Note: the PDK is modified. The flow below ran on IHP SG13G2 with a modified .lib file, in which the cells' delays, pin capacitances and power were randomly rescaled. The results are therefore not those of the original IHP SG13G2. The other PDK files (.lef, .gds, wire RC) are unchanged.

--- src/rtl/latch_ctrl_pkg.sv ---
// Shared definitions for the latch load controller: state encoding, window
// counter width and helpers for converting cycle counts into counter loads.
package latch_ctrl_pkg;

    localparam int COUNT_W = 8;

    localparam logic [1:0] ST_IDLE  = 2'd0;
    localparam logic [1:0] ST_SETUP = 2'd1;
    localparam logic [1:0] ST_PULSE = 2'd2;
    localparam logic [1:0] ST_HOLD  = 2'd3;

    typedef enum logic [1:0] {
        IDLE  = ST_IDLE,
        SETUP = ST_SETUP,
        PULSE = ST_PULSE,
        HOLD  = ST_HOLD
    } state_t;

    // The counter runs down to zero inclusive, so an N-cycle window loads N-1.
    function automatic logic [COUNT_W-1:0] window_load(input int cycles);
        return COUNT_W'(cycles - 1);
    endfunction

    function automatic bit cycles_legal(input int cycles);
        return (cycles >= 1) && (cycles <= 255);
    endfunction

endpackage

--- src/rtl/cycle_down_counter.sv ---
// Loadable down-counter shared by the setup, pulse and hold windows.
// Stops at zero instead of wrapping.
module cycle_down_counter
    import latch_ctrl_pkg::*;
(
    input  logic               clk,
    input  logic               rst,
    input  logic               load,
    input  logic [COUNT_W-1:0] load_value,
    input  logic               en,
    output logic               zero
);

    logic [COUNT_W-1:0] count_reg;
    logic [COUNT_W-1:0] count_next;

    always_comb begin
        count_next = count_reg;
        if (load) begin
            count_next = load_value;
        end else if (en && (count_reg != '0)) begin
            count_next = count_reg - COUNT_W'(1);
        end
    end

    always_ff @(posedge clk) begin
        if (rst) begin
            count_reg <= '0;
        end else begin
            count_reg <= count_next;
        end
    end

    assign zero = (count_reg == '0);

endmodule

--- src/rtl/latch_load_controller.sv ---
// Drives a transparent latch's D and enable with cycle-counted setup, pulse
// and hold windows, and checks the latch readback at the end of each pulse.
module latch_load_controller
    import latch_ctrl_pkg::*;
#(
    parameter int WIDTH     = 1,
    parameter int SETUP_CYC = 1,
    parameter int PULSE_CYC = 2,
    parameter int HOLD_CYC  = 1
) (
    input  logic             clk,
    input  logic             rst,
    input  logic             in_valid,
    output logic             in_ready,
    input  logic [WIDTH-1:0] in_data,
    output logic [WIDTH-1:0] latch_D,
    output logic             latch_enable,
    input  logic [WIDTH-1:0] latch_Q,
    output logic             busy,
    output logic             done,
    output logic             err
);

    if (WIDTH < 1) begin : g_bad_width
        $error("latch_load_controller: WIDTH must be at least 1");
    end
    if (!cycles_legal(SETUP_CYC)) begin : g_bad_setup
        $error("latch_load_controller: SETUP_CYC out of range 1..255");
    end
    if (!cycles_legal(PULSE_CYC)) begin : g_bad_pulse
        $error("latch_load_controller: PULSE_CYC out of range 1..255");
    end
    if (!cycles_legal(HOLD_CYC)) begin : g_bad_hold
        $error("latch_load_controller: HOLD_CYC out of range 1..255");
    end

    state_t             state_reg;
    state_t             state_next;
    logic [WIDTH-1:0]   data_reg;
    logic [WIDTH-1:0]   data_next;
    logic               enable_reg;
    logic               enable_next;
    logic               done_reg;
    logic               done_next;
    logic               err_reg;
    logic               err_next;

    logic               cnt_load;
    logic [COUNT_W-1:0] cnt_value;
    logic               cnt_en;
    logic               cnt_zero;

    cycle_down_counter u_window_cnt (
        .clk        (clk),
        .rst        (rst),
        .load       (cnt_load),
        .load_value (cnt_value),
        .en         (cnt_en),
        .zero       (cnt_zero)
    );

    // Readiness is gated by rst directly so a word offered during reset is never taken.
    assign in_ready = (state_reg == IDLE) && !rst;

    always_comb begin
        state_next  = state_reg;
        data_next   = data_reg;
        enable_next = enable_reg;
        done_next   = 1'b0;
        err_next    = err_reg;
        cnt_load    = 1'b0;
        cnt_value   = '0;
        cnt_en      = 1'b0;

        case (state_reg)
            IDLE: begin
                enable_next = 1'b0;
                if (in_valid && in_ready) begin
                    data_next  = in_data;
                    state_next = SETUP;
                    cnt_load   = 1'b1;
                    cnt_value  = window_load(SETUP_CYC);
                end
            end
            SETUP: begin
                enable_next = 1'b0;
                if (cnt_zero) begin
                    state_next  = PULSE;
                    enable_next = 1'b1;
                    cnt_load    = 1'b1;
                    cnt_value   = window_load(PULSE_CYC);
                end else begin
                    cnt_en = 1'b1;
                end
            end
            PULSE: begin
                enable_next = 1'b1;
                if (cnt_zero) begin
                    // Q is sampled on the same edge that drops enable, while the latch is still transparent.
                    if (latch_Q != data_reg) begin
                        err_next = 1'b1;
                    end
                    state_next  = HOLD;
                    enable_next = 1'b0;
                    cnt_load    = 1'b1;
                    cnt_value   = window_load(HOLD_CYC);
                end else begin
                    cnt_en = 1'b1;
                end
            end
            HOLD: begin
                enable_next = 1'b0;
                if (cnt_zero) begin
                    state_next = IDLE;
                    done_next  = 1'b1;
                end else begin
                    cnt_en = 1'b1;
                end
            end
            default: begin
                state_next  = IDLE;
                enable_next = 1'b0;
            end
        endcase
    end

    always_ff @(posedge clk) begin
        if (rst) begin
            state_reg  <= IDLE;
            data_reg   <= '0;
            enable_reg <= 1'b0;
            done_reg   <= 1'b0;
            err_reg    <= 1'b0;
        end else begin
            state_reg  <= state_next;
            data_reg   <= data_next;
            enable_reg <= enable_next;
            done_reg   <= done_next;
            err_reg    <= err_next;
        end
    end

    assign latch_D      = data_reg;
    assign latch_enable = enable_reg;
    assign busy         = (state_reg != IDLE);
    assign done         = done_reg;
    assign err          = err_reg;

endmodule
--- config.mk ---
export PLATFORM = ihp-sg13g2
export DESIGN_NAME = latch_load_controller
export DESIGN_NICKNAME = d
export VERILOG_FILES = /design/src/rtl/latch_ctrl_pkg.sv /design/src/rtl/cycle_down_counter.sv /design/src/rtl/latch_load_controller.sv
export SDC_FILE = /design/constraint.sdc
export NUM_CORES = 1
export LEC_CHECK = 0
export BUFFER_PORTS_ARGS = -buffer_cell sg13g2_buf_4
export CAP_MARGIN = 20
export CORE_AREA = 18 18 81 84
export DETAILED_ROUTE_END_ITERATION = 7
export DIE_AREA = 0 0 99 102
export LIB_FILES = /design/modified/sg13g2_stdcell_typ_1p20V_25C.lib
export PLACE_DENSITY = 0.61
export SYNTH_ARGS = -nofsm -noshare
export SYNTH_HDL_FRONTEND = slang
export SYNTH_SLANG_ARGS = --single-unit
export TNS_END_PERCENT = 100
--- constraint.sdc ---
create_clock -name clk -period 1.4 [get_ports clk]
set_clock_uncertainty 0.2 [all_clocks]
set_input_delay 0.14 -clock clk [delete_from_list [all_inputs] [get_ports clk]]
set_output_delay 0.14 -clock clk [all_outputs]
set_load 0.005 [all_outputs]
--- ihp-sg13g2_excerpts/config.mk ---
# Excerpt of ihp-sg13g2/config.mk
# A value set with ?= is a default, which the design's own settings replace.
export DONT_USE_CELLS += \
sg13g2_lgcp_1 \
sg13g2_sighold \
sg13g2_slgcp_1 \
sg13g2_dfrbp_2
export IO_PLACER_V ?= Metal2
export IO_PLACER_H ?= Metal3
export MIN_ROUTING_LAYER    ?= Metal2
export MAX_ROUTING_LAYER    ?= Metal5
--- ihp-sg13g2_excerpts/tech.lef ---
# Excerpt of ihp-sg13g2/lef/sg13g2_tech.lef
LAYER Metal1
  TYPE ROUTING ;
  DIRECTION HORIZONTAL ;
  PITCH 0.42 ;
  WIDTH 0.16 ;
END Metal1
LAYER Metal2
  TYPE ROUTING ;
  DIRECTION VERTICAL ;
  PITCH 0.48 ;
  WIDTH 0.20 ;
END Metal2
LAYER Metal3
  TYPE ROUTING ;
  DIRECTION HORIZONTAL ;
  PITCH 0.42 ;
  WIDTH 0.20 ;
END Metal3
LAYER Metal4
  TYPE ROUTING ;
  DIRECTION VERTICAL ;
  PITCH 0.48 ;
  WIDTH 0.20 ;
END Metal4
LAYER Metal5
  TYPE ROUTING ;
  DIRECTION HORIZONTAL ;
  PITCH 0.42 ;
  WIDTH 0.20 ;
END Metal5
# Excerpt of ihp-sg13g2/lef/sg13g2_stdcell.lef
SITE CoreSite
  CLASS CORE ;
  SIZE 0.48 BY 3.78 ;
END CoreSite
--- ihp-sg13g2_excerpts/setRC.tcl ---
# Excerpt of ihp-sg13g2/setRC.tcl
# Resistance in kohm and capacitance in pF, per um of wire. Final timing uses extracted values instead.
set_layer_rc -layer Metal2 -resistance 2.53519E-03 -capacitance 1.69121E-04
set_layer_rc -layer Metal3 -resistance 1.54329E-03 -capacitance 1.82832E-04
set_layer_rc -layer Metal4 -resistance 6.31424E-04 -capacitance 1.66454E-04
set_layer_rc -layer Metal5 -resistance 6.84051E-04 -capacitance 8.57431E-05
set_wire_rc -signal -resistance 2.07259E-03 -capacitance 1.73072E-04
set_wire_rc -clock -resistance 2.48603E-03 -capacitance 1.44812E-04
--- ihp-sg13g2_excerpts/modified/cells.lib ---
/* modified .lib: these are not the original PDK's values */
/* Excerpt of the modified library that the flow read. It holds, for a selection of cell families,
   the type with the most instances after synthesis (run 1). Some cells of the worst setup path
   after synthesis (run 1) are included. Delay tables are given for some arcs of that path, cut to
   the rows and columns near its slews and loads. Of an arc's conditions, only those that set its
   delay on the path are kept. The other tables are samples, cut to their first index points. Other
   cells, attributes and tables are omitted. */
/* /design/modified/sg13g2_stdcell_typ_1p20V_25C.lib (modified) */
library (sg13g2_stdcell_typ_1p20V_25C) {
  delay_model : table_lookup;
  capacitive_load_unit (1,pf);
  leakage_power_unit : "1pW";
  time_unit : "1ns";
  voltage_unit : "1V";
  nom_voltage : 1.2;
  power_lut_template (POWER_7x7ds1) {
    variable_1 : input_transition_time;
    variable_2 : total_output_net_capacitance;
  }
  lu_table_template (TIMING_DELAY_7x7ds1) {
    variable_1 : input_net_transition;
    variable_2 : total_output_net_capacitance;
  }
  power_lut_template (passive_POWER_7x1ds1) {
    variable_1 : input_transition_time;
  }
  cell (sg13g2_a21oi_1) {
    area : 9.072;
    cell_leakage_power : 154.544;
    pin (Y) {
      direction : "output";
      function : "!((A1*A2)+B1)";
      timing () {
        related_pin : "A1";
        timing_sense : negative_unate;
        timing_type : combinational;
        cell_rise (TIMING_DELAY_7x7ds1) {
          index_1 ("0.0186, 0.0966, 0.174");
          index_2 ("0.001, 0.0234");
          values ( \
            "0.0487866, 0.185851", \
            "0.0755537, 0.219608", \
            "0.0902061, 0.24799" \
          );
        }
      }
      internal_power () {
        related_pin : "B1";
        rise_power (POWER_7x7ds1) {
          index_1 ("0.0186, 0.0966");
          index_2 ("0.001, 0.0234");
          values ( \
            "0.00149925, 0.00179838", \
            "0.00145951, 0.00163201" \
          );
        }
      }
    }
    pin (A1) {
      direction : "input";
      capacitance : 0.00310434;
      rise_capacitance : 0.0030755;
      fall_capacitance : 0.00313318;
    }
    pin (A2) {
      direction : "input";
      capacitance : 0.00314097;
      rise_capacitance : 0.00318869;
      fall_capacitance : 0.00309325;
    }
    pin (B1) {
      direction : "input";
      capacitance : 0.00296464;
      rise_capacitance : 0.00303726;
      fall_capacitance : 0.00289202;
    }
  }
  cell (sg13g2_and3_1) {
    area : 12.7008;
    cell_leakage_power : 139.329;
    pin (X) {
      direction : "output";
      function : "(A*B*C)";
      timing () {
        related_pin : "A";
        timing_sense : positive_unate;
        timing_type : combinational;
        cell_rise (TIMING_DELAY_7x7ds1) {
          index_1 ("0.0186, 0.0966");
          index_2 ("0.001, 0.0234, 0.039");
          values ( \
            "0.105183, 0.193644, 0.245081", \
            "0.142389, 0.231447, 0.283221" \
          );
        }
      }
    }
    pin (A) {
      direction : "input";
      capacitance : 0.00225679;
      rise_capacitance : 0.00225045;
      fall_capacitance : 0.00226312;
    }
    pin (B) {
      direction : "input";
      capacitance : 0.00223782;
      rise_capacitance : 0.00227531;
      fall_capacitance : 0.00220034;
    }
    pin (C) {
      direction : "input";
      capacitance : 0.00224501;
      rise_capacitance : 0.00229318;
      fall_capacitance : 0.00219683;
    }
  }
  cell (sg13g2_buf_4) {
    area : 14.5152;
    cell_leakage_power : 640.973;
    pin (X) {
      direction : "output";
      function : "A";
      timing () {
        related_pin : "A";
        timing_sense : positive_unate;
        timing_type : combinational;
        cell_rise (TIMING_DELAY_7x7ds1) {
          index_1 ("0.0186, 0.0966, 0.174");
          index_2 ("0.001, 0.0936");
          values ( \
            "0.0928301, 0.191878", \
            "0.147456, 0.248054", \
            "0.18611, 0.289948" \
          );
        }
      }
    }
    pin (A) {
      direction : "input";
      capacitance : 0.00262853;
      rise_capacitance : 0.00274003;
      fall_capacitance : 0.00251703;
    }
  }
  cell (sg13g2_dfrbpq_1) {
    area : 48.9888;
    cell_leakage_power : 954.665;
    pin (Q) {
      direction : "output";
      function : "IQ";
      timing () {
        related_pin : "CLK";
        timing_sense : non_unate;
        timing_type : rising_edge;
        cell_fall (TIMING_DELAY_7x7ds1) {
          index_1 ("0.0186, 0.0966");
          index_2 ("0.001, 0.0234");
          values ( \
            "0.202113, 0.273945", \
            "0.251381, 0.323377" \
          );
        }
      }
    }
    pin (CLK) {
      direction : "input";
      capacitance : 0.00246502;
      rise_capacitance : 0.00264272;
      fall_capacitance : 0.00225769;
      internal_power () {
        rise_power (passive_POWER_7x1ds1) {
          index_1 ("0.0186, 0.0966, 0.174");
          values ( \
            "0.00950025, 0.00916803, 0.00919073" \
          );
        }
      }
    }
    pin (D) {
      direction : "input";
      capacitance : 0.00126346;
      rise_capacitance : 0.00125448;
      fall_capacitance : 0.00127245;
    }
    pin (RESET_B) {
      direction : "input";
      capacitance : 0.00452713;
      rise_capacitance : 0.00453597;
      fall_capacitance : 0.00451976;
    }
    ff (IQ,IQN) {
      clear : "RESET_B'";
      clocked_on : "CLK";
      next_state : "D";
    }
  }
  cell (sg13g2_inv_1) {
    area : 5.4432;
    cell_leakage_power : 64.8933;
    pin (Y) {
      direction : "output";
      function : "!(A)";
      timing () {
        related_pin : "A";
        timing_sense : negative_unate;
        timing_type : combinational;
        cell_rise (TIMING_DELAY_7x7ds1) {
          index_1 ("0.0186, 0.0966, 0.174");
          index_2 ("0.001, 0.0234, 0.039");
          values ( \
            "0.0158348, 0.0653706, 0.0986655", \
            "0.0306717, 0.0980818, 0.132703", \
            "0.0380837, 0.123993, 0.162652" \
          );
        }
      }
    }
    pin (A) {
      direction : "input";
      capacitance : 0.00209324;
      rise_capacitance : 0.00213102;
      fall_capacitance : 0.00205547;
    }
  }
  cell (sg13g2_mux2_1) {
    area : 18.144;
    cell_leakage_power : 234.022;
    pin (X) {
      direction : "output";
      function : "(!S*A0)+(S*A1)";
      timing () {
        related_pin : "S";
        timing_sense : negative_unate;
        timing_type : combinational;
        when : "(A0 * !A1)";
        cell_fall (TIMING_DELAY_7x7ds1) {
          index_1 ("0.0186, 0.0966, 0.174");
          index_2 ("0.001, 0.0234, 0.039");
          values ( \
            "0.130291, 0.192403, 0.226362", \
            "0.161672, 0.223717, 0.257791", \
            "0.18167, 0.243604, 0.277818" \
          );
        }
      }
    }
    pin (A0) {
      direction : "input";
      capacitance : 0.00186297;
      rise_capacitance : 0.00189142;
      fall_capacitance : 0.00183451;
    }
    pin (A1) {
      direction : "input";
      capacitance : 0.00193269;
      rise_capacitance : 0.00196102;
      fall_capacitance : 0.00190435;
    }
    pin (S) {
      direction : "input";
      capacitance : 0.00338371;
      rise_capacitance : 0.00341472;
      fall_capacitance : 0.0033527;
    }
  }
  cell (sg13g2_nand2_1) {
    area : 7.2576;
    cell_leakage_power : 144.617;
    pin (Y) {
      direction : "output";
      function : "!(A*B)";
      timing () {
        related_pin : "A";
        timing_sense : negative_unate;
        timing_type : combinational;
        cell_rise (TIMING_DELAY_7x7ds1) {
          index_1 ("0.0186, 0.0966, 0.174");
          index_2 ("0.001, 0.0234, 0.039");
          values ( \
            "0.0168113, 0.0642766, 0.096271", \
            "0.0323421, 0.0958396, 0.128975", \
            "0.0400927, 0.120848, 0.157941" \
          );
        }
      }
    }
    pin (A) {
      direction : "input";
      capacitance : 0.00288593;
      rise_capacitance : 0.00292764;
      fall_capacitance : 0.00284422;
    }
    pin (B) {
      direction : "input";
      capacitance : 0.00297812;
      rise_capacitance : 0.00309603;
      fall_capacitance : 0.0028602;
    }
  }
  cell (sg13g2_nor2_1) {
    area : 7.2576;
    cell_leakage_power : 144.287;
    pin (Y) {
      direction : "output";
      function : "!(A+B)";
      internal_power () {
        related_pin : "B";
        rise_power (POWER_7x7ds1) {
          index_1 ("0.0186, 0.0966");
          index_2 ("0.001, 0.0234");
          values ( \
            "0.00186792, 0.00221729", \
            "0.00179816, 0.00200548" \
          );
        }
      }
    }
    pin (A) {
      direction : "input";
      capacitance : 0.00215888;
      rise_capacitance : 0.00213865;
      fall_capacitance : 0.00217912;
    }
    pin (B) {
      direction : "input";
      capacitance : 0.00207253;
      rise_capacitance : 0.00212487;
      fall_capacitance : 0.00202019;
    }
  }
  cell (sg13g2_nor2b_1) {
    area : 9.072;
    pin (Y) {
      direction : "output";
      function : "!(A+!B_N)";
      timing () {
        related_pin : "B_N";
        timing_sense : positive_unate;
        timing_type : combinational;
        cell_fall (TIMING_DELAY_7x7ds1) {
          index_1 ("0.0186, 0.0966, 0.174");
          index_2 ("0.001, 0.0234, 0.039");
          values ( \
            "0.0483215, 0.0925936, 0.12129", \
            "0.0757055, 0.120946, 0.149707", \
            "0.0927043, 0.138749, 0.167564" \
          );
        }
      }
    }
    pin (A) {
      direction : "input";
      capacitance : 0.00207567;
      rise_capacitance : 0.00212814;
      fall_capacitance : 0.0020232;
    }
    pin (B_N) {
      direction : "input";
      capacitance : 0.00160881;
      rise_capacitance : 0.00163025;
      fall_capacitance : 0.00158738;
    }
  }
  cell (sg13g2_nor4_1) {
    area : 10.8864;
    pin (Y) {
      direction : "output";
      function : "!(A+B+C+D)";
      timing () {
        related_pin : "D";
        timing_sense : negative_unate;
        timing_type : combinational;
        cell_rise (TIMING_DELAY_7x7ds1) {
          index_1 ("0.0186, 0.0966");
          index_2 ("0.001, 0.0234, 0.039");
          values ( \
            "0.0584516, 0.279361, 0.429755", \
            "0.0785071, 0.300251, 0.451349" \
          );
        }
      }
    }
    pin (A) {
      direction : "input";
      capacitance : 0.00212059;
      rise_capacitance : 0.0020962;
      fall_capacitance : 0.00214497;
    }
    pin (B) {
      direction : "input";
      capacitance : 0.00213213;
      rise_capacitance : 0.00212565;
      fall_capacitance : 0.00213861;
    }
    pin (C) {
      direction : "input";
      capacitance : 0.00211035;
      rise_capacitance : 0.00212018;
      fall_capacitance : 0.00210052;
    }
    pin (D) {
      direction : "input";
      capacitance : 0.00201114;
      rise_capacitance : 0.00207637;
      fall_capacitance : 0.00194592;
    }
  }
  cell (sg13g2_o21ai_1) {
    area : 9.072;
    cell_leakage_power : 122.841;
    pin (Y) {
      direction : "output";
      function : "!((A1+A2)*B1)";
      timing () {
        related_pin : "A1";
        timing_sense : negative_unate;
        timing_type : combinational;
        cell_rise (TIMING_DELAY_7x7ds1) {
          index_1 ("0.0186, 0.0966");
          index_2 ("0.001, 0.0234, 0.039");
          values ( \
            "0.0855571, 0.286243, 0.42366", \
            "0.122046, 0.327721, 0.4655" \
          );
        }
      }
    }
    pin (A1) {
      direction : "input";
      capacitance : 0.00252866;
      rise_capacitance : 0.00259813;
      fall_capacitance : 0.00245919;
    }
    pin (A2) {
      direction : "input";
      capacitance : 0.00250545;
      rise_capacitance : 0.00264566;
      fall_capacitance : 0.00236525;
    }
    pin (B1) {
      direction : "input";
      capacitance : 0.00240722;
      rise_capacitance : 0.00247472;
      fall_capacitance : 0.00233973;
    }
  }
  cell (sg13g2_or4_2) {
    area : 16.3296;
    cell_leakage_power : 153.077;
    pin (X) {
      direction : "output";
      function : "(A+B+C+D)";
      timing () {
        related_pin : "A";
        timing_sense : positive_unate;
        timing_type : combinational;
        cell_fall (TIMING_DELAY_7x7ds1) {
          index_1 ("0.0186, 0.0966");
          index_2 ("0.001, 0.0468, 0.078");
          values ( \
            "0.210851, 0.306701, 0.347571", \
            "0.234673, 0.33035, 0.372039" \
          );
        }
      }
    }
    pin (A) {
      direction : "input";
      capacitance : 0.00174619;
      rise_capacitance : 0.00175345;
      fall_capacitance : 0.00173892;
    }
    pin (B) {
      direction : "input";
      capacitance : 0.00169669;
      rise_capacitance : 0.00171852;
      fall_capacitance : 0.00167485;
    }
    pin (C) {
      direction : "input";
      capacitance : 0.00167518;
      rise_capacitance : 0.00170831;
      fall_capacitance : 0.00164205;
    }
    pin (D) {
      direction : "input";
      capacitance : 0.00161708;
      rise_capacitance : 0.00168857;
      fall_capacitance : 0.0015456;
    }
  }
  cell (sg13g2_tiehi) {
    area : 7.2576;
    cell_leakage_power : 91.7444;
    pin (L_HI) {
      direction : "output";
      function : "1";
    }
  }
  cell (sg13g2_xnor2_1) {
    area : 14.5152;
    cell_leakage_power : 309.68;
    pin (Y) {
      direction : "output";
      function : "!(A^B)";
      timing () {
        related_pin : "A";
        timing_sense : non_unate;
        timing_type : combinational;
        cell_rise (TIMING_DELAY_7x7ds1) {
          index_1 ("0.0186, 0.0966, 0.174");
          index_2 ("0.001, 0.0234, 0.039");
          values ( \
            "0.0647314, 0.221834, 0.328853", \
            "0.097506, 0.260114, 0.367566", \
            "0.117866, 0.293177, 0.401557" \
          );
        }
      }
    }
    pin (A) {
      direction : "input";
      capacitance : 0.00432878;
      rise_capacitance : 0.00435433;
      fall_capacitance : 0.00430322;
    }
    pin (B) {
      direction : "input";
      capacitance : 0.003918;
      rise_capacitance : 0.0039344;
      fall_capacitance : 0.0039016;
    }
  }
}
# results with the modified .lib
The excerpt's cells in the synthesized netlist (run 1)
- instances and area (library cell ; count ; total area (µm²)):
    dfrbpq_1 ; 14 ; 685.8
    a21oi_1 ; 11 ; 99.8
    nor2_1 ; 6 ; 43.5
    inv_1 ; 6 ; 32.7
    o21ai_1 ; 4 ; 36.3
    nand2_1 ; 4 ; 29.0
    nor2b_1 ; 3 ; 27.2
    mux2_1 ; 2 ; 36.3
    or4_2 ; 2 ; 32.7
    buf_4 ; 2 ; 29.0
    xnor2_1 ; 2 ; 29.0
    nor4_1 ; 2 ; 21.8
    and3_1 ; 1 ; 12.7
    tiehi ; 1 ; 7.3
    types not in the excerpt (9) ; 17 ; 201.4
    all cells ; 77 ; 1324.5

Slew, load and delay along the worst setup path after synthesis (run 1)
No wires, ideal clock.
- kind: flip-flop to flip-flop
- clock arrival at the launching flip-flop: 0.0000 ns
- arcs (library cell ; pins ; edge in and out ; slew at the input (ns) ; load capacitance (pF) ; arc delay (ns)):
    dfrbpq_1 ; CLK -> Q ; rise -> fall ; 0.0000 ; 0.0163 ; 0.2394
    or4_2 ; A -> X ; fall -> fall ; 0.0765 ; 0.0059 ; 0.2388
    nor4_1 ; D -> Y ; fall -> rise ; 0.0518 ; 0.0066 ; 0.1219
    mux2_1 ; S -> X ; rise -> fall ; 0.1419 ; 0.0016 ; 0.1750
    nor2b_1 ; B_N -> Y ; fall -> fall ; 0.0300 ; 0.0013 ; 0.0528
- arrival: 0.8280 ns
- required time: 1.0380 ns
- path slack: 0.2101 ns

# results with the modified .lib
==> report_table.html, run 1 <==
<table>
<tr><th>Metric</th><th>Value</th></tr>
<tr><th colspan="2">Worst hold path</th></tr>
<tr><td>HP Start</td><td>latch_Q</td></tr>
<tr><td>Path type of the worst min-delay path</td><td>in -&gt; reg</td></tr>
<tr><td>Hold Path Cell Cnt</td><td>4</td></tr>
<tr><td>Hold path endpoint</td><td>err</td></tr>
<tr><th colspan="2">Timing</th></tr>
<tr><td>RSZ-0062 raised after global routing</td><td>false</td></tr>
<tr><td>Setup violation total in the final timing report</td><td>0</td></tr>
<tr><td>Max-fanout violation count</td><td>0</td></tr>
<tr><td>Setup TNS after final layout</td><td>0 ps</td></tr>
<tr><td>Worst Tran Pin Value</td><td>roughly 170 ps</td></tr>
<tr><td>Final count of hold timing violations</td><td>0</td></tr>
<tr><td>Maximum clock rate</td><td>between 0.7 and 0.8 GHz</td></tr>
<tr><td>Final Max Tran Viols</td><td>0</td></tr>
<tr><td>WHS</td><td>between 2 and 2.5 ps</td></tr>
<tr><td>Final worst-path cycle share</td><td>92.1%</td></tr>
<tr><td>Post-layout minimum cycle time</td><td>between 1000 and 1500 ps</td></tr>
<tr><td>Max-slew headroom</td><td>93.2%</td></tr>
<tr><td>Final worst slack</td><td>~110 ps</td></tr>
<tr><th colspan="2">Floorplan</th></tr>
<tr><td>Area of the core</td><td>between 4000 and 5000 um2</td></tr>
<tr><td>Number of well-tap cells placed</td><td>0</td></tr>
<tr><td>Horizontal extent of the die</td><td>between 90 and 100 um</td></tr>
<tr><td>Full die area</td><td>between 10000 and 15000 um2</td></tr>
<tr><td>Die Ht</td><td>approximately 100 um</td></tr>
<tr><td>Starting utilization of the core area</td><td>about a third</td></tr>
<tr><td>Top-level port count</td><td>11</td></tr>
<tr><td>FP Rows</td><td>17</td></tr>
<tr><th colspan="2">Routing</th></tr>
<tr><td>Detail Route Metal3 WL</td><td>847 um</td></tr>
<tr><td>Total Routed Length</td><td>approximately 2100 um</td></tr>
<tr><td>Post-route DRC</td><td>0</td></tr>
<tr><td>DRT antenna net count</td><td>0</td></tr>
<tr><td>WL/cell</td><td>between 15 and 20 um</td></tr>
<tr><td>Metal2 Wirelength</td><td>~1100 um</td></tr>
<tr><td>Initial DRT Pass Iterations</td><td>4</td></tr>
<tr><td>Top routing layer used</td><td>Metal4</td></tr>
<tr><td>Via count</td><td>between 600 and 700</td></tr>
<tr><td>Post-detailed-route via-to-cell ratio</td><td>5.73</td></tr>
<tr><td>Number of DRC markers in iteration 0</td><td>81</td></tr>
<tr><td>Routed length on Metal4</td><td>~73 um</td></tr>
<tr><th colspan="2">Power</th></tr>
<tr><td>Total power after layout</td><td>about 800 uW</td></tr>
<tr><td>Static Leak</td><td>0.242 uW</td></tr>
<tr><td>Cell area power density</td><td>484 nW/um2</td></tr>
<tr><td>Maximum VDD drop</td><td>~2.6 mV</td></tr>
<tr><th colspan="2">Logic synthesis</th></tr>
<tr><td>Number of distinct library cells after synthesis</td><td>23</td></tr>
<tr><td>Average size of a mapped cell</td><td>17.2 um2</td></tr>
<tr><td>Number of warning messages in the yosys log</td><td>1</td></tr>
<tr><td>Count of state elements after synthesis</td><td>14</td></tr>
<tr><td>Synth Instances</td><td>just under 80</td></tr>
<tr><td>Netlist area before placement</td><td>~1300 um2</td></tr>
<tr><td>Sequential area share after synthesis</td><td>51.8%</td></tr>
<tr><th colspan="2">Setup path</th></tr>
<tr><td>CP Max Fanout</td><td>7</td></tr>
<tr><td>Family with the most delay on the worst path</td><td>simple AND/OR/NAND/NOR gates</td></tr>
<tr><td>Slowest cell on crit path</td><td>sg13g2_dfrbpq_2</td></tr>
<tr><td>Data required, critical path</td><td>between 1000 and 1500 ps</td></tr>
<tr><td>Worst path bufs/invs</td><td>1</td></tr>
<tr><td>FF-to-FF Start</td><td>u_window_cnt.count_reg[0]</td></tr>
<tr><td>Worst Setup End Kind</td><td>register</td></tr>
<tr><td>Ordered cell list for the critical path</td><td>nor4_2, buf_1, nand3_1, nand2b_1, a21oi_1</td></tr>
<tr><td>Critical path start-end classification</td><td>reg -&gt; reg</td></tr>
<tr><td>Destination of the worst register-to-register timing path</td><td>state_reg[1]</td></tr>
<tr><td>Type of element launching the critical path</td><td>register</td></tr>
<tr><td>Depth of the most critical reg-to-reg path</td><td>5</td></tr>
<tr><td>Worst reg-to-reg setup slack</td><td>110 ps</td></tr>
<tr><td>Worst path max stage delay</td><td>310 ps</td></tr>
<tr><td>Data arrival at the endpoint of the critical path</td><td>approximately 1200 ps</td></tr>
<tr><th colspan="2">GRT</th></tr>
<tr><td>Largest net degree at the start of global routing</td><td>9</td></tr>
<tr><td>Initial antenna violation count</td><td>0</td></tr>
<tr><td>Global Route Usage Sum</td><td>under 10%</td></tr>
<tr><td>Total overflow reported by the global router</td><td>0</td></tr>
<tr><td>Wire length of the first global-routing pass</td><td>approximately 3500 um</td></tr>
<tr><td>Number of global-route vias before repair</td><td>around 630</td></tr>
<tr><th colspan="2">Placement</th></tr>
<tr><td>DP Wirelength</td><td>~1600 um</td></tr>
<tr><td>Cell area after placement</td><td>~1600 um2</td></tr>
<tr><td>Worst slack at placement</td><td>approximately 140 ps</td></tr>
<tr><td>Gp weighted congestion</td><td>approximately 0.48</td></tr>
<tr><td>Number of buffer cells added on primary ports</td><td>10</td></tr>
<tr><th colspan="2">Finish</th></tr>
<tr><td>Area occupied by multi-input gates</td><td>roughly 570 um2</td></tr>
<tr><td>Final Net Count</td><td>between 100 and 150</td></tr>
<tr><td>Antenna diodes</td><td>0</td></tr>
<tr><td>Synthesis-to-layout area growth</td><td>25.5%</td></tr>
<tr><td>Commonest non-fill, non-tap cells in the layout</td><td>sg13g2_tiehi (14), sg13g2_dfrbpq_1 (12), sg13g2_a21oi_1 (11)</td></tr>
<tr><td>Number of flip-flops in the largest register</td><td>8</td></tr>
<tr><td>Filler Cells Inserted</td><td>264</td></tr>
<tr><td>Leading cell type in the layout, fill and taps excluded</td><td>sg13g2_tiehi</td></tr>
<tr><td>Layout cell share with drive strength beyond 1</td><td>21.8%</td></tr>
<tr><td>Flip-flop and latch area</td><td>about 700 um2</td></tr>
<tr><td>Design area</td><td>approximately 1700 um2</td></tr>
<tr><th colspan="2">Clock network</th></tr>
<tr><td>Number of buffers inserted to repair setup after CTS</td><td>0</td></tr>
<tr><td>Clock Pin Slew Worst Setup and Hold Paths</td><td>about 90 ps</td></tr>
<tr><td>Number of clock sinks seen by CTS</td><td>14</td></tr>
<tr><td>Number of buffers on the longest clock path</td><td>2</td></tr>
<tr><td># H-tree levels</td><td>1</td></tr>
<tr><td>Total clock buffers created by CTS</td><td>3</td></tr>
<tr><td>Clock Latency Late Sink</td><td>~220 ps</td></tr>
<tr><td>Clock tree from TritonCTS</td><td>built</td></tr>
<tr><td>Root buffer cell</td><td>sg13g2_buf_2</td></tr>
<tr><th colspan="2">Flow run</th></tr>
<tr><td>Maxcap violations</td><td>0</td></tr>
<tr><th colspan="2">Outcome</th></tr>
<tr><td>Status</td><td>finished clean</td></tr>
</table>
cell usage after synthesis:
master | count | area (um2)
sg13g2_mux2_1 | 2 | 36.3
sg13g2_nand2_2 | 1 | 10.9
sg13g2_o21ai_1 | 4 | 36.3
sg13g2_dfrbpq_1 | 14 | 686
sg13g2_and3_1 | 1 | 12.7
sg13g2_xor2_1 | 1 | 14.5
sg13g2_nand2_1 | 4 | 29.0
sg13g2_nand2b_1 | 3 | 27.2
sg13g2_nor4_2 | 2 | 43.5
sg13g2_buf_4 | 2 | 29.0
sg13g2_nor2_1 | 6 | 43.5
sg13g2_xnor2_1 | 2 | 29.0
sg13g2_or4_2 | 2 | 32.7
sg13g2_nor2b_1 | 3 | 27.2
sg13g2_inv_1 | 6 | 32.7
sg13g2_nor4_1 | 2 | 21.8
sg13g2_tiehi | 1 | 7.26
sg13g2_nor3_1 | 4 | 36.3
sg13g2_nand4_1 | 1 | 10.9
sg13g2_mux2_2 | 1 | 20.0
sg13g2_nor2_2 | 1 | 10.9
sg13g2_nand3_1 | 3 | 27.2
sg13g2_a21oi_1 | 11 | 99.8
worst register-to-register path, stage delays in order, from the launching register on:
cell,delay (ps)
sg13g2_dfrbpq_2,310
sg13g2_nor4_2,150
sg13g2_buf_1,180
sg13g2_nand3_1,130
sg13g2_nand2b_1,100
sg13g2_a21oi_1,70
kinds of logic after synthesis:
| logic type | share of synthesized area, % |
|---|---|
| simple gates | 25.2 |
| compound gates | 10.3 |
| flops | 51.8 |
| buf+inv | 4.66 |
| xor+xnor | 3.29 |
| mux | 4.25 |
| other cells | 0.548 |
power breakdown:
part           internal, uW  switching [uW]
sequential              490            18.6
clock                  45.1            70.0
combinational          93.1            86.9
total                   629             176
layer usage:
| metal | GRT usage, % | up-vias |
|---|---|---|
| Metal1 | - | 331 |
| Metal2 | 8.37 | 280 |
| Metal3 | 4.57 | 19 |
| Metal4 | 0 | 0 |
| Metal5 | 0 | - |
how the worst max path moves through the flow:
stage	start	to	slack (ps)	cells past startpoint
after floorplan	u_window_cnt.count_reg[0]	u_window_cnt.count_reg[6]	210	4
after global placement	u_window_cnt.count_reg[0]	state_reg[1]	120	5
after detailed placement	u_window_cnt.count_reg[0]	state_reg[1]	140	5
after CTS	u_window_cnt.count_reg[4]	state_reg[1]	80	5
after global routing	u_window_cnt.count_reg[2]	latch_enable	5	5
final	u_window_cnt.count_reg[0]	state_reg[1]	110	5
through the flow:
stage               util, %  instances
finish                 41.4        110
global route           41.4        110
CTS                    41.3        110
detailed placement     39.4        104
global placement       39.4        104
floorplan                 -         90
timing repair:
item / 4_1_cts / 5_1_grt
gates resized for setup: 0 / 3
hold buffers: 3 / 0
hold endpoints to repair: 2 / 0
endpoints found under the setup margin: 0 / 2
layout make-up:
class	count	share of cell area, %
multi-input cells	54	34.3
tie cells	14	6.11
inverters	6	1.97
repair buffers	19	14.5
flip-flops and latches	14	41.5
clock buffers	3	1.64
(Power assumes the default switching activity.)
==> run 2: changes to the inputs <==
--- a/config.mk
+++ b/config.mk
@@ -5,13 +5,14 @@
 export SDC_FILE = /design/constraint.sdc
 export NUM_CORES = 1
 export LEC_CHECK = 0
-export BUFFER_PORTS_ARGS = -buffer_cell sg13g2_buf_4
 export CAP_MARGIN = 20
 export CORE_AREA = 18 18 81 84
 export DETAILED_ROUTE_END_ITERATION = 7
 export DIE_AREA = 0 0 99 102
+export DONT_BUFFER_PORTS = 1
+export GPL_TIMING_DRIVEN = 0
 export LIB_FILES = /design/modified/sg13g2_stdcell_typ_1p20V_25C.lib
-export PLACE_DENSITY = 0.61
+export PLACE_DENSITY = 0.58
 export SYNTH_ARGS = -nofsm -noshare
 export SYNTH_HDL_FRONTEND = slang
 export SYNTH_SLANG_ARGS = --single-unit
==> constraint.sdc (replaced) <==
create_clock -name clk -period 1.23 [get_ports clk]
set_clock_uncertainty 0.2 [all_clocks]
set_input_delay 0.123 -clock clk [delete_from_list [all_inputs] [get_ports clk]]
set_output_delay 0.123 -clock clk [all_outputs]
set_load 0.005 [all_outputs]
# results with the modified .lib
==> report_table.html, run 2 (synthesis results as in run 1) <==
<table>
<tr><th>Metric</th><th>Value</th></tr>
<tr><th colspan="2">Outcome</th></tr>
<tr><td>Status</td><td>finished, violations left</td></tr>
<tr><td>Violated checks</td><td>setup timing</td></tr>
<tr><th colspan="2">Floorplan</th></tr>
<tr><td>Die Ht</td><td>102 um (unchanged)</td></tr>
<tr><td>Horizontal extent of the die</td><td>99 um (unchanged)</td></tr>
<tr><td>Full die area</td><td>10100 um2 (unchanged)</td></tr>
<tr><td>Number of well-tap cells placed</td><td>0 (unchanged)</td></tr>
<tr><td>Top-level port count</td><td>11 (unchanged)</td></tr>
<tr><td>Starting utilization of the core area</td><td>33.0% (unchanged)</td></tr>
<tr><td>FP Rows</td><td>17 (unchanged)</td></tr>
<tr><td>Area of the core</td><td>4010 um2 (unchanged)</td></tr>
<tr><th colspan="2">Timing</th></tr>
<tr><td>Max-slew headroom</td><td>90.9% (-2.2 points)</td></tr>
<tr><td>Setup violation total in the final timing report</td><td>1 (+1)</td></tr>
<tr><td>Max-fanout violation count</td><td>0 (unchanged)</td></tr>
<tr><td>Final Max Tran Viols</td><td>0 (unchanged)</td></tr>
<tr><td>Worst Tran Pin Value</td><td>227 ps (+55.8 ps)</td></tr>
<tr><td>Final worst-path cycle share</td><td>100% (+8.0 points)</td></tr>
<tr><td>Final worst slack</td><td>-1.30 ps (-111 ps)</td></tr>
<tr><td>Post-layout minimum cycle time</td><td>1230 ps (-58.8 ps)</td></tr>
<tr><td>RSZ-0062 raised after global routing</td><td>true</td></tr>
<tr><td>WHS</td><td>110 ps (+108 ps)</td></tr>
<tr><td>Final count of hold timing violations</td><td>0 (unchanged)</td></tr>
<tr><td>Maximum clock rate</td><td>0.812 GHz (+4.8%)</td></tr>
<tr><th colspan="2">Power</th></tr>
<tr><td>Maximum VDD drop</td><td>2.42 mV (-6.3%)</td></tr>
<tr><td>Cell area power density</td><td>551 nW/um2 (+14%)</td></tr>
<tr><td>Static Leak</td><td>0.243 uW (+0.59%)</td></tr>
<tr><th colspan="2">Worst hold path</th></tr>
<tr><td>Hold path endpoint</td><td>done</td></tr>
<tr><td>Hold Path Cell Cnt</td><td>3 (-1)</td></tr>
<tr><td>Path type of the worst min-delay path</td><td>in -&gt; reg</td></tr>
<tr><td>HP Start</td><td>rst</td></tr>
<tr><th colspan="2">Clock network</th></tr>
<tr><td># H-tree levels</td><td>1 (unchanged)</td></tr>
<tr><td>Number of clock sinks seen by CTS</td><td>14 (unchanged)</td></tr>
<tr><td>Number of buffers on the longest clock path</td><td>2 (unchanged)</td></tr>
<tr><td>Clock Latency Late Sink</td><td>220 ps (about the same)</td></tr>
<tr><td>Clock tree from TritonCTS</td><td>built</td></tr>
<tr><td>Clock Pin Slew Worst Setup and Hold Paths</td><td>90 ps (about the same)</td></tr>
<tr><td>Root buffer cell</td><td>sg13g2_buf_2</td></tr>
<tr><td>Total clock buffers created by CTS</td><td>3 (unchanged)</td></tr>
<tr><th colspan="2">Routing</th></tr>
<tr><td>Post-detailed-route via-to-cell ratio</td><td>5.70 (-0.45%)</td></tr>
<tr><td>WL/cell</td><td>20.6 um (+9.7%)</td></tr>
<tr><td>Number of DRC markers in iteration 0</td><td>56 (-31%)</td></tr>
<tr><td>Via count</td><td>650 (+3.2%)</td></tr>
<tr><td>Total Routed Length</td><td>2340 um (+14%)</td></tr>
<tr><td>DRT antenna net count</td><td>0 (unchanged)</td></tr>
<tr><td>Post-route DRC</td><td>0 (unchanged)</td></tr>
<tr><td>Initial DRT Pass Iterations</td><td>4 (unchanged)</td></tr>
<tr><th colspan="2">Setup path</th></tr>
<tr><td>Depth of the most critical reg-to-reg path</td><td>5 (unchanged)</td></tr>
<tr><td>Data required, critical path</td><td>1090 ps (-170 ps)</td></tr>
<tr><td>Worst reg-to-reg setup slack</td><td>-1 ps (-110 ps)</td></tr>
<tr><td>Critical path start-end classification</td><td>reg -&gt; reg</td></tr>
<tr><td>Worst Setup End Kind</td><td>register</td></tr>
<tr><td>FF-to-FF Start</td><td>u_window_cnt.count_reg[7]</td></tr>
<tr><td>Data arrival at the endpoint of the critical path</td><td>1090 ps (-60 ps)</td></tr>
<tr><td>Destination of the worst register-to-register timing path</td><td>err</td></tr>
<tr><td>CP Max Fanout</td><td>4 (-3)</td></tr>
<tr><td>Type of element launching the critical path</td><td>register</td></tr>
<tr><th colspan="2">GRT</th></tr>
<tr><td>Wire length of the first global-routing pass</td><td>3640 um (+3.9%)</td></tr>
<tr><td>Total overflow reported by the global router</td><td>0 (unchanged)</td></tr>
<tr><td>Largest net degree at the start of global routing</td><td>9 (unchanged)</td></tr>
<tr><td>Initial antenna violation count</td><td>0 (unchanged)</td></tr>
<tr><td>Number of global-route vias before repair</td><td>611 (-3.3%)</td></tr>
<tr><td>Global Route Usage Sum</td><td>3.35% (+0.21 points)</td></tr>
<tr><th colspan="2">Finish</th></tr>
<tr><td>Number of flip-flops in the largest register</td><td>8 (unchanged)</td></tr>
<tr><td>Layout cell share with drive strength beyond 1</td><td>25.4% (+3.6 points)</td></tr>
<tr><td>Final Net Count</td><td>121 (+3.4%)</td></tr>
<tr><td>Design area</td><td>1700 um2 (+2.4%)</td></tr>
<tr><td>Antenna diodes</td><td>0 (unchanged)</td></tr>
<tr><td>Leading cell type in the layout, fill and taps excluded</td><td>sg13g2_buf_1</td></tr>
<tr><td>Synthesis-to-layout area growth</td><td>28.5%</td></tr>
<tr><td>Commonest non-fill, non-tap cells in the layout</td><td>sg13g2_buf_1 (15), sg13g2_tiehi (14), sg13g2_dfrbpq_2 (10)</td></tr>
<tr><th colspan="2">Flow run</th></tr>
<tr><td>Maxcap violations</td><td>0 (unchanged)</td></tr>
<tr><th colspan="2">Placement</th></tr>
<tr><td>Number of buffer cells added on primary ports</td><td>0 (-10)</td></tr>
<tr><td>Gp weighted congestion</td><td>0.475 (-0.90%)</td></tr>
<tr><td>DP Wirelength</td><td>1530 um (-6.2%)</td></tr>
<tr><td>Cell area after placement</td><td>1430 um2 (-9.3%)</td></tr>
</table>
[run 2: power by group]
group | internal (uW) | switching [uW]
logic | 112 | 115
clock network | 51.3 | 78.8
registers | 561 | 19.7
[run 2: final cells by class]
cell class	instances	area [um2]
timing repair buffer	22	216
multi-input combinational	54	606
inverter	6	32.7
buffer	1	14.5
clock buffer	3	27.2
tie	14	102
fill	249	2310
sequential	14	704
[run 2: repair_timing]
item	in CTS	in global routing
pin swaps	3	6
hold buffers	4	0
endpoints found under the hold margin	12	0
setup buffers	6	10
gates resized for setup	10	9
setup endpoints to repair	11	9
[run 2: worst max-delay path: stages, from the launching register on]
cell and delay [ps]:
sg13g2_dfrbpq_2 280, sg13g2_nor4_2 180, sg13g2_buf_1 150, sg13g2_buf_1 100
sg13g2_nand4_1 80, sg13g2_a21oi_1 80
[run 2: metal layers]
| layer | wire (um) | up-vias | share of wire (%) | track usage [%] |
|---|---|---|---|---|
| Metal1 | - | 337 | - | - |
| Metal5 | 0 | - | 0 | 0 |
| Metal4 | 83 | 0 | 3.5 | 0 |
| Metal3 | 967 | 15 | 41 | 5.02 |
| Metal2 | 1290 | 298 | 55 | 8.74 |
[run 2: worst max-delay path by stage]
stage	start	endpoint	slack [ps]	cells after the start
finish	u_window_cnt.count_reg[7]	err	-1	5
global route	u_window_cnt.count_reg[7]	err	-100	5
CTS	u_window_cnt.count_reg[1]	u_window_cnt.count_reg[4]	6	5
detailed placement	u_window_cnt.count_reg[0]	u_window_cnt.count_reg[1]	-200	4
global placement	u_window_cnt.count_reg[0]	u_window_cnt.count_reg[1]	-190	4
floorplan	u_window_cnt.count_reg[0]	u_window_cnt.count_reg[6]	40	4
[run 2: metrics by stage]
stage	cells	power, uW	utilization (%)	TNS [ps]	setup slack [ps]
2_1_floorplan	90	712	-	0	40.1
3_3_place_gp	90	746	35.4	-978	-191
3_5_place_dp	92	752	35.7	-1020	-201
4_1_cts	104	918	39.9	0	5.70
5_1_grt	114	987	42.4	-392	-98.4
6_report	114	938	42.4	-1.30	-1.30
==> run 3: changes to the inputs <==
--- a/config.mk
+++ b/config.mk
@@ -5,14 +5,14 @@
 export SDC_FILE = /design/constraint.sdc
 export NUM_CORES = 1
 export LEC_CHECK = 0
+export ABC_AREA = 1
 export CAP_MARGIN = 20
-export CORE_AREA = 18 18 81 84
+export CORE_UTILIZATION = 35
 export DETAILED_ROUTE_END_ITERATION = 7
-export DIE_AREA = 0 0 99 102
 export DONT_BUFFER_PORTS = 1
 export GPL_TIMING_DRIVEN = 0
 export LIB_FILES = /design/modified/sg13g2_stdcell_typ_1p20V_25C.lib
-export PLACE_DENSITY = 0.58
+export PLACE_DENSITY = 0.59
 export SYNTH_ARGS = -nofsm -noshare
 export SYNTH_HDL_FRONTEND = slang
 export SYNTH_SLANG_ARGS = --single-unit
# results with the modified .lib
==> report_table.html, run 3 <==
<table>
<tr><th>Metric</th><th>Value</th></tr>
<tr><th colspan="2">Outcome</th></tr>
<tr><td>Status</td><td>finished clean</td></tr>
<tr><th colspan="2">Finish</th></tr>
<tr><td>Number of flip-flops in the largest register</td><td>8 (unchanged)</td></tr>
<tr><td>Layout cell share with drive strength beyond 1</td><td>27.5% (+2.1 points)</td></tr>
<tr><td>Final Net Count</td><td>145 (+20%)</td></tr>
<tr><td>Commonest non-fill, non-tap cells in the layout</td><td>sg13g2_nand2_1 (16), sg13g2_tiehi (14), sg13g2_inv_1 (11), sg13g2_nand3_1 (11), sg13g2_nor2_1 (10)</td></tr>
<tr><td>Leading cell type in the layout, fill and taps excluded</td><td>sg13g2_nand2_1</td></tr>
<tr><td>Core Util, Final</td><td>45.7% (+3.2 points)</td></tr>
<tr><td>Post-route insts no fill</td><td>138 (+21%)</td></tr>
<tr><td>Synthesis-to-layout area growth</td><td>26.0%</td></tr>
<tr><td>Antenna diodes</td><td>0 (unchanged)</td></tr>
<tr><th colspan="2">Setup path</th></tr>
<tr><td>Critical path start-end classification</td><td>reg -&gt; reg</td></tr>
<tr><td>CP Max Fanout</td><td>8 (+4)</td></tr>
<tr><td>Type of element launching the critical path</td><td>register</td></tr>
<tr><td>Worst Setup End Kind</td><td>register</td></tr>
<tr><td>Data required, critical path</td><td>1110 ps (+20 ps)</td></tr>
<tr><td>Data arrival at the endpoint of the critical path</td><td>1110 ps (+20 ps)</td></tr>
<tr><th colspan="2">Floorplan</th></tr>
<tr><td>Full die area</td><td>10200 um2 (+0.84%)</td></tr>
<tr><td>Area of the core</td><td>4190 um2 (+4.6%)</td></tr>
<tr><td>Horizontal extent of the die</td><td>101 um (+1.9%)</td></tr>
<tr><td>FP Rows</td><td>17 (unchanged)</td></tr>
<tr><td>Number of well-tap cells placed</td><td>0 (unchanged)</td></tr>
<tr><td>Die Ht</td><td>101 um (-1.1%)</td></tr>
<tr><td>Starting utilization of the core area</td><td>36.2% (+3.2 points)</td></tr>
<tr><td>Top-level port count</td><td>11 (unchanged)</td></tr>
<tr><th colspan="2">Routing</th></tr>
<tr><td>Post-detailed-route via-to-cell ratio</td><td>5.41 (-5.1%)</td></tr>
<tr><td>Total Routed Length</td><td>2510 um (+6.9%)</td></tr>
<tr><td>Post-route DRC</td><td>0 (unchanged)</td></tr>
<tr><td>DRT antenna net count</td><td>0 (unchanged)</td></tr>
<tr><td>Number of DRC markers in iteration 0</td><td>50 (-11%)</td></tr>
<tr><td>Via count</td><td>747 (+15%)</td></tr>
<tr><td>Initial DRT Pass Iterations</td><td>4 (unchanged)</td></tr>
<tr><td>WL/cell</td><td>18.2 um (-12%)</td></tr>
<tr><th colspan="2">Clock network</th></tr>
<tr><td>Root buffer cell</td><td>sg13g2_buf_2</td></tr>
<tr><td>Total clock buffers created by CTS</td><td>3 (unchanged)</td></tr>
<tr><td>Clock tree from TritonCTS</td><td>built</td></tr>
<tr><td>Clock Pin Slew Worst Setup and Hold Paths</td><td>100 ps (about the same)</td></tr>
<tr><td># H-tree levels</td><td>1 (unchanged)</td></tr>
<tr><td>Number of buffers on the longest clock path</td><td>2 (unchanged)</td></tr>
<tr><td>Clock Latency Late Sink</td><td>230 ps (about the same)</td></tr>
<tr><td>Number of clock sinks seen by CTS</td><td>14 (unchanged)</td></tr>
<tr><th colspan="2">Placement</th></tr>
<tr><td>Worst slack at placement</td><td>-199 ps (+2.40 ps)</td></tr>
<tr><td>DP Wirelength</td><td>1840 um (+21%)</td></tr>
<tr><td>Cell count after placement</td><td>121 (+32%)</td></tr>
<tr><td>Gp weighted congestion</td><td>0.451 (-5.0%)</td></tr>
<tr><td>Number of buffer cells added on primary ports</td><td>0 (unchanged)</td></tr>
<tr><th colspan="2">Logic synthesis</th></tr>
<tr><td>Leading post-synthesis cells by cell area</td><td>sg13g2_dfrbpq_1 (45%), sg13g2_nand2_1 (8.6%), sg13g2_nor2_1 (6.7%)</td></tr>
<tr><td>Average size of a mapped cell</td><td>14.3 um2 (-17%)</td></tr>
<tr><td>Share of the synthesized area in the top cell type</td><td>45.1% (-6.7 points)</td></tr>
<tr><td>Number of warning messages in the yosys log</td><td>1 (unchanged)</td></tr>
<tr><td>Library cell occupying the most area in the post-synthesis netlist</td><td>sg13g2_dfrbpq_1</td></tr>
<tr><td>Sequential area share after synthesis</td><td>45.1% (-6.7 points)</td></tr>
<tr><td>Count of state elements after synthesis</td><td>14 (unchanged)</td></tr>
<tr><td>Cell with the most instances after synthesis</td><td>sg13g2_nand2_1</td></tr>
<tr><td>Synth Instances</td><td>106 (+38%)</td></tr>
<tr><td>Number of distinct library cells after synthesis</td><td>22 (-4.3%)</td></tr>
<tr><td>Most instantiated cells after synthesis</td><td>sg13g2_nand2_1 (18), sg13g2_dfrbpq_1 (14), sg13g2_nor2_1 (14)</td></tr>
<tr><td>Post-synth top flop</td><td>sg13g2_dfrbpq_1</td></tr>
<tr><td>Netlist area before placement</td><td>1520 um2 (+15%)</td></tr>
<tr><th colspan="2">Flow run</th></tr>
<tr><td>Maxcap violations</td><td>0 (unchanged)</td></tr>
<tr><th colspan="2">Timing</th></tr>
<tr><td>Max-fanout violation count</td><td>0 (unchanged)</td></tr>
<tr><td>Final count of hold timing violations</td><td>0 (unchanged)</td></tr>
<tr><td>Worst Tran Pin Value</td><td>141 ps (-86.1 ps)</td></tr>
<tr><td>Maximum clock rate</td><td>0.814 GHz (+0.20%)</td></tr>
<tr><td>Max-slew headroom</td><td>94.4% (+3.4 points)</td></tr>
<tr><td>Final Max Tran Viols</td><td>0 (unchanged)</td></tr>
<tr><td>Setup violation total in the final timing report</td><td>0 (-1)</td></tr>
<tr><td>RSZ-0062 raised after global routing</td><td>true</td></tr>
<tr><td>Final worst slack</td><td>1.15 ps (+2.46 ps)</td></tr>
<tr><td>Post-layout minimum cycle time</td><td>1230 ps (-2.46 ps)</td></tr>
<tr><td>Final worst-path cycle share</td><td>99.9% (-0.20 points)</td></tr>
<tr><th colspan="2">GRT</th></tr>
<tr><td>Global Route Usage Sum</td><td>3.44% (+0.092 points)</td></tr>
<tr><td>Total overflow reported by the global router</td><td>0 (unchanged)</td></tr>
<tr><td>Initial antenna violation count</td><td>0 (unchanged)</td></tr>
<tr><td>Number of global-route vias before repair</td><td>715 (+17%)</td></tr>
<tr><td>Largest net degree at the start of global routing</td><td>9 (unchanged)</td></tr>
<tr><td>Wire length of the first global-routing pass</td><td>4000 um (+9.9%)</td></tr>
<tr><th colspan="2">Worst hold path</th></tr>
<tr><td>Path type of the worst min-delay path</td><td>in -&gt; reg</td></tr>
</table>
run 3: cell count changes after synthesis, moves of 7 or more:
cell and delta:
sg13g2_nand3_1 +8, sg13g2_nor2_1 +8, sg13g2_nand2_1 +14, sg13g2_a21oi_1 -9, sg13g2_nand4_1 +7
run 3: cells by family (layout without fill, tap and decap cells):
family          Yosys count  in the layout  synth area share, %
compound gates            3              3                 1.79
xor+xnor                  1              1                0.955
buf+inv                  15             34                 7.40
flops                    14             14                 45.1
other cells               1             14                0.477
simple gates             72             72                 44.3
run 3: timing repair:
item / 4_1_cts / 5_1_grt
hold buffers: 4 / 0
setup endpoints to repair: 8 / 11
setup buffers: 5 / 5
endpoints found under the hold margin: 14 / 0
resized for setup: 5 / 21
pin swaps: 1 / 6
run 3: final cells by class:
cell class	count	area (um2)
tie	14	102
multi-input combinational	76	737
timing repair buffer	16	232
buffer	2	47.2
inverter	13	74.4
sequential	14	697
clock buffer	3	27.2
fill	255	2280
run 3: critical path, stage by stage, from the launching register on:
cell and delay (ps):
sg13g2_dfrbpq_2 300, sg13g2_nor3_2 80, sg13g2_nand4_1 140, sg13g2_buf_8 160, sg13g2_buf_8 110, sg13g2_nand4_1 40, sg13g2_nand2_2 40, sg13g2_nor2b_2 30
run 3: final timing paths:
check / startpoint / to / slack [ps] / depth (start not counted)
setup / recovery: u_window_cnt.count_reg[0] / u_window_cnt.count_reg[6] / 1 / 7
hold / removal: rst / done / 40 / 2
setup reg to reg: u_window_cnt.count_reg[0] / u_window_cnt.count_reg[6] / 1 / 7
hold reg to reg: u_window_cnt.count_reg[7] / u_window_cnt.count_reg[7] / 170 / 2
run 3: metal layers:
metal | global-route usage (%) | vias up | share of wire (%) | routed length [um]
Metal1 | - | 402 | - | -
Metal2 | 9.55 | 329 | 60 | 1510
Metal3 | 4.87 | 16 | 37 | 922
Metal4 | 0 | 0 | 3.0 | 76
Metal5 | 0 | - | 0 | 0
run 3: stage by stage:
stage	TNS (ps)	area, um2	hold slack, ps
floorplan	0	1610	-13.1
global placement	0	1610	-10.1
detailed placement	-1060	1630	-10.7
CTS	0	1770	171
global route	-489	1920	23.8
finish	0	1920	36.1
Power of run 3 is not shown: default switching activity piles up to over one toggle a cycle in this logic, so the estimate is an artifact.
